--- config.mk ---
export PLATFORM = asap7
export DESIGN_NAME = tuner_cic_decimator_flat
export DESIGN_NICKNAME = d
export VERILOG_FILES = /design/src/rtl/tuner_cic_decimator_if.sv /design/src/rtl/tuner_cic_decimator.sv /design/src/flat_wrapper.sv
export SDC_FILE = /design/constraint.sdc
export NUM_CORES = 2
export LEC_CHECK = 0
export BUFFER_PORTS_ARGS = -buffer_cell BUFx4_ASAP7_75t_R
export CORE_AREA = 1 1 42.7 42.9
export CORNER = TC
export CTS_BUF_LIST = BUFx8_ASAP7_75t_R
export DETAILED_ROUTE_END_ITERATION = 8
export DIE_AREA = 0 0 43.7 43.9
export PLACE_DENSITY = 0.65
export SYNTH_ARGS = -nofsm -noshare
export SYNTH_HDL_FRONTEND = slang
export SYNTH_SLANG_ARGS = --single-unit
--- constraint.sdc ---
# times in ps, capacitances in fF
create_clock -name clk -period 890 [get_ports clk]
set_clock_uncertainty 5 [all_clocks]
set_input_delay 222.5 -clock clk [delete_from_list [all_inputs] [get_ports clk]]
set_output_delay 222.5 -clock clk [all_outputs]
set_load 1 [all_outputs]
--- src/rtl/tuner_cic_decimator_if.sv ---
// Sample-stream interface between the tuner mixer and the CIC decimator.
// The master drives input samples and configuration. The slave (the decimator)
// returns decimated samples with a one-cycle valid strobe.
interface tuner_cic_decimator_if #(
    parameter int DSZ = 16
);
    logic signed [DSZ-1:0] in;
    logic                  in_valid;
    logic        [6:0]     ratio;
    logic        [4:0]     shift;
    logic signed [DSZ-1:0] out;
    logic                  out_valid;

    modport master (
        output in, in_valid, ratio, shift,
        input  out, out_valid
    );

    modport slave (
        input  in, in_valid, ratio, shift,
        output out, out_valid
    );
endinterface

--- src/rtl/tuner_cic_decimator.sv ---
// N-stage CIC decimator for one (I or Q) tuner path.
// Ratio R is selectable at runtime in the range 2..RMAX. A power-of-two gain
// correction follows, with round-half-up and saturation to DSZ bits.
// Pipeline: input register -> N integrators -> period capture -> N combs -> output.
module tuner_cic_decimator #(
    parameter int DSZ  = 16,
    parameter int N    = 4,
    parameter int RMAX = 64
) (
    input  logic                 clk,
    input  logic                 reset,
    tuner_cic_decimator_if.slave bus
);
    localparam int LOGR  = $clog2(RMAX);
    localparam int W     = DSZ + N * LOGR;
    localparam int CW    = LOGR;
    localparam int RW    = LOGR + 1;
    localparam int SHMAX = N * LOGR;

    localparam logic [RW-1:0]       RMIN_V = RW'(2);
    localparam logic [RW-1:0]       RMAX_V = RW'(RMAX);
    localparam logic signed [W-1:0] OMAX   = {{(W-DSZ+1){1'b0}}, {(DSZ-1){1'b1}}};
    localparam logic signed [W-1:0] OMIN   = {{(W-DSZ+1){1'b1}}, {(DSZ-1){1'b0}}};

    logic signed [DSZ-1:0] in_p0;
    logic signed [W-1:0]   in_ext;
    logic        [N+1:1]   vld;
    logic signed [W-1:0]   integ [1:N];
    logic        [CW-1:0]  cnt;
    logic        [RW-1:0]  r_act;
    logic                  r_load;
    logic                  period_end;
    logic signed [W-1:0]   comb_in;
    logic        [N+1:1]   stb;
    logic signed [W-1:0]   comb [1:N];
    logic signed [W-1:0]   dly  [1:N];
    logic signed [DSZ-1:0] out_q;
    logic                  out_valid_q;

    function automatic logic [RW-1:0] clamp_ratio(input logic [RW-1:0] r);
        if (r < RMIN_V) return RMIN_V;
        if (r > RMAX_V) return RMAX_V;
        return r;
    endfunction

    // Add half an LSB of the result, then arithmetic shift (round half toward +inf).
    function automatic logic signed [W-1:0] round_shift(input logic signed [W-1:0] v,
                                                        input logic [4:0] sh);
        logic [4:0]          s;
        logic signed [W-1:0] bias;
        s    = (sh > 5'(SHMAX)) ? 5'(SHMAX) : sh;
        bias = '0;
        if (s != 5'd0) bias = W'(1) << (s - 5'd1);
        return (v + bias) >>> s;
    endfunction

    function automatic logic signed [DSZ-1:0] saturate(input logic signed [W-1:0] v);
        if (v > OMAX) return OMAX[DSZ-1:0];
        if (v < OMIN) return OMIN[DSZ-1:0];
        return v[DSZ-1:0];
    endfunction

    assign in_ext     = {{(W-DSZ){in_p0[DSZ-1]}}, in_p0};
    assign period_end = vld[N+1] && (cnt == CW'(r_act - RW'(1)));

    // Input register and valid token chain; the token advances every clock, gap or not
    always_ff @(posedge clk or negedge reset) begin
        if (!reset) begin
            in_p0 <= '0;
            vld   <= '0;
        end else begin
            vld <= {vld[N:1], bus.in_valid};
            if (bus.in_valid) in_p0 <= bus.in;
        end
    end

    // Integrator cascade: modular W-bit accumulation, each stage gated by its token
    always_ff @(posedge clk or negedge reset) begin
        if (!reset) begin
            for (int k = 1; k <= N; k++) integ[k] <= '0;
        end else begin
            if (vld[1]) integ[1] <= integ[1] + in_ext;
            for (int k = 2; k <= N; k++) begin
                if (vld[k]) integ[k] <= integ[k] + integ[k-1];
            end
        end
    end

    // Decimation period: count settled integrator samples, capture the last of each period
    always_ff @(posedge clk or negedge reset) begin
        if (!reset) begin
            cnt     <= '0;
            r_act   <= RMIN_V;
            r_load  <= 1'b1;
            comb_in <= '0;
        end else begin
            r_load <= 1'b0;
            if (r_load) r_act <= clamp_ratio(bus.ratio);
            if (vld[N+1]) begin
                if (period_end) begin
                    cnt     <= '0;
                    comb_in <= integ[N];
                    r_act   <= clamp_ratio(bus.ratio);
                end else begin
                    cnt <= cnt + CW'(1);
                end
            end
        end
    end

    // Comb cascade (M = 1) driven by the decimated strobe chain
    always_ff @(posedge clk or negedge reset) begin
        if (!reset) begin
            stb <= '0;
            for (int k = 1; k <= N; k++) begin
                comb[k] <= '0;
                dly[k]  <= '0;
            end
        end else begin
            stb <= {stb[N:1], period_end};
            if (stb[1]) begin
                comb[1] <= comb_in - dly[1];
                dly[1]  <= comb_in;
            end
            for (int k = 2; k <= N; k++) begin
                if (stb[k]) begin
                    comb[k] <= comb[k-1] - dly[k];
                    dly[k]  <= comb[k-1];
                end
            end
        end
    end

    // Gain correction, rounding and saturation into the output register
    always_ff @(posedge clk or negedge reset) begin
        if (!reset) begin
            out_q       <= '0;
            out_valid_q <= 1'b0;
        end else begin
            out_valid_q <= stb[N+1];
            if (stb[N+1]) out_q <= saturate(round_shift(comb[N], bus.shift));
        end
    end

    assign bus.out       = out_q;
    assign bus.out_valid = out_valid_q;

endmodule
--- src/flat_wrapper.sv ---
// flat-port wrapper written by rule: the top's interface ports become plain ports
module tuner_cic_decimator_flat 
#(
    parameter int DSZ  = 16,
    parameter int N    = 4,
    parameter int RMAX = 64
)
  (clk, reset, bus_in, bus_in_valid, bus_ratio, bus_shift, bus_out, bus_out_valid);
  tuner_cic_decimator_if #(.DSZ(DSZ)) bus_i ();
  input  logic clk;
  input  logic reset;
  input wire logic [$bits(bus_i.in)-1:0] bus_in;
  input wire logic [$bits(bus_i.in_valid)-1:0] bus_in_valid;
  input wire logic [$bits(bus_i.ratio)-1:0] bus_ratio;
  input wire logic [$bits(bus_i.shift)-1:0] bus_shift;
  output wire logic [$bits(bus_i.out)-1:0] bus_out;
  output wire logic [$bits(bus_i.out_valid)-1:0] bus_out_valid;
  assign bus_i.in = bus_in;
  assign bus_i.in_valid = bus_in_valid;
  assign bus_i.ratio = bus_ratio;
  assign bus_i.shift = bus_shift;
  assign bus_out = bus_i.out;
  assign bus_out_valid = bus_i.out_valid;
  tuner_cic_decimator #(.DSZ(DSZ), .N(N), .RMAX(RMAX)) u_core (.clk(clk), .reset(reset), .bus(bus_i));
endmodule
==> flow_summary.toml <==
[global_routing]
grt_usage_pct = 8.12
grt_max_degree = 125
grt_pass1_vias = 42140
grt_pass1_wl_mm = 21.0
gr-total-overflow = 0

[power]
total_power_mw = 7.83
p_per_area_nw_per_um2 = 10400
p_leak_nw = 530
peakVddDrop_v = 0.00280

[floorplan]
fp.dieH_um = 43.9
num_rows = 154
io_pins = 48
die-width_um = 43.7
core_um2 = 1730
dieArea_um2 = 1920
start_util_pct = 39.9

[synthesis]
synth_area_leaders = "DFFASRHQNx1 32%, XNOR2x2 9.7%, NAND2x1 6.2%, OA21x2 5.9%, AND2x2 5.8%"
synth_top_area_cell = "DFFASRHQNx1"
synth_cell_types = 50
yosysSeqAreaShare_pct = 31.6
synth_area_per_cell_um2 = 0.135
synth-main-ff-cell = "DFFASRHQNx1"
synth-seq-cells = 576
ys_warn_count = 1
synth.top_cell.area_share_pct = 31.6
synth_area_um2 = 691
async_reset_ff_share_pct = 100
netlist_instances = 5119

[sta]
fmax_mhz = 1020
fin_crit_sh_pct = 110
fin_crit_ps = 976
slew_viol_final = 0
worst_slack_ps = -85.9
setup_tns_ps = -457
rsz0062_at_grt = "yes"
max_slew_margin_pct = 7.81
setup_viol = 10
finalHoldViolCount = 0
timing.hold.ws_ps = 51.8
tightest_slew_ps = 295

[cells_and_area]
stdcell_area_um2 = 754
final_nets = 5839
final_util_pct = 43.5
n_antenna_cell = 0
drive_gt1_share_pct = 43.2
synthToLayoutAreaGrowth_pct = 9.05
finalNonFillerCells = 6221
layout_common_cells = "576 x DFFASRHQNx1, 576 x TIEHIx1, 492 x NAND2x1"

[critical_path]
cp.required_ps = 972
critPathKind = "reg -> reg"
slowest_delay_ps = 59
crit_path_end_kind = "register"
path_max_fanout = 5
crit_top_cell = "MAJx2"
crit_arrival_ps = 1058
startpoint_type = "register"
crit_slowest_cell = "DFFASRHQNx1"

[placement]
gp_congestion = 0.578
place_ws_ps = -91.1
hpwl_mm = 9.92
portBuffers = 47
placed_cell_area_um2 = 732
dp.cells = 6069

[clocking]
h-tree-depth = 3
cts_buffers = 77
max-clock-path-buffers = 3
clk_pin_slew_worst_paths_ps = 15
worstSkewPairLatency_ps = 99
cts_num_sinks = 576
cts_tree = "built"
ctsRootBufferMaster = "BUFx8"

[status]
violations = "setup timing"
status = "complete, but fails checks"

[drt]
routed_via_density = 7.38
vias = 45939
drt_iter0_drc = 888
dr.pass1.iters = 4
antenna_left = 0
route.detailed.drc = 0
wl_mm = 13.2
wl_per_cell_um = 2.12

[worst_hold_path]
hold_class = "reg -> reg"

[run]
maxCapViolations = 0
Yosys cell counts, drive strengths merged (11+ instances only):
| cell type | count |
|---|---|
| DFFASRHQN | 576 |
| NAND2 | 493 |
| AND2 | 459 |
| INV | 419 |
| XNOR2 | 419 |
| OA21 | 400 |
| AO21 | 343 |
| BUF | 298 |
| XOR2 | 219 |
| MAJ | 208 |
| OR2 | 163 |
| OR3 | 158 |
| AND3 | 139 |
| NOR2 | 116 |
| OA211 | 110 |
| OAI21 | 70 |
| AND4 | 57 |
| AO221 | 53 |
| AOI21 | 52 |
| OR4 | 47 |
| AO22 | 44 |
| FA | 31 |
| OR5 | 31 |
| OA31 | 24 |
| AND5 | 22 |
| AOI211 | 21 |
| OA22 | 21 |
| AOI22 | 20 |
| AO211 | 15 |
| NOR3 | 14 |
| AO32 | 13 |
| AO31 | 12 |
| NAND3 | 11 |
area by class of cell:
cell class	instances	area (um2)
clock inverter	39	2.48
tie	577	25.2
fill	8531	977
sequential	576	218
multi-input combinational	3824	432
inverter	419	18.4
tap	386	11.3
timing repair buffer	302	28.7
clock buffer	98	17.1
flip-flops by register name, indices dropped and copies added (netlist names):
| signal | cells |
|---|---|
| u_core.comb | 160 |
| u_core.dly | 160 |
| u_core.integ | 160 |
| u_core.comb_in | 40 |
| u_core.bus.out | 16 |
| u_core.in_p0 | 16 |
| u_core.cnt | 6 |
| u_core.r_act | 6 |
| u_core.stb | 5 |
| u_core.vld | 5 |
| u_core.bus.out_valid | 1 |
| u_core.r_load | 1 |
path summary, 6_finish.rpt:
kind,end,cells past startpoint,start,slack (ps)
setup reg to reg,u_core.comb[118],35,u_core.dly[80],-86
hold reg to reg,u_core.bus.out[15],1,u_core.bus.out[15],52
setup / recovery,u_core.comb[118],35,u_core.dly[80],-86
max in group asynchronous,u_core.dly[108],3,reset,538
min in group asynchronous,u_core.stb[5],1,reset,122
hold / removal,u_core.bus.out[15],1,u_core.bus.out[15],52
logic make-up after synthesis:
family                   synth area share, %
other                                 0.0127
flip-flops                              31.6
buffers and inverters                   5.89
XOR/XNOR                                14.8
adder cells (fa/ha/maj)                 4.86
AO/OA/AOI/OAI                           20.5
AND/OR/NAND/NOR                         22.4
metal layers:
metal  routed length, um  track usage [%]  vias up
M1                     -                -    17989
M2                  4830             17.3    26241
M3                  7420             19.0     1515
M4                   649             1.21      194
M5                   289             1.37        0
M6                     0                0        0
M7                     0                0        -
critical path: cells and delay by family, from the launching register on:
family,cells,cell delay (ps)
xor gates and xnor gates,1,34
and+or+nand+nor,5,145
DFF,1,59
AOI/OAI and AO/OA,6,165
buffers and inverters,7,124
adders and majority gates,16,430
power breakdown:
group / switching (mW) / leakage [nW] / internal (mW) / total (mW)
Sequential: 0.636 / 102 / 1.31 / 1.95
Clock: 0.298 / 25.4 / 0.382 / 0.680
Combinational: 2.02 / 402 / 3.18 / 5.20
what timing repair did:
item / CTS / global route
pin swaps: 10 / 5
gates resized for setup: 3 / 0
setup buffers: 8 / 7
hold buffers: 0 / 0
setup endpoints to repair: 10 / 11
No activity file was read; power rests on OpenSTA's default activity.
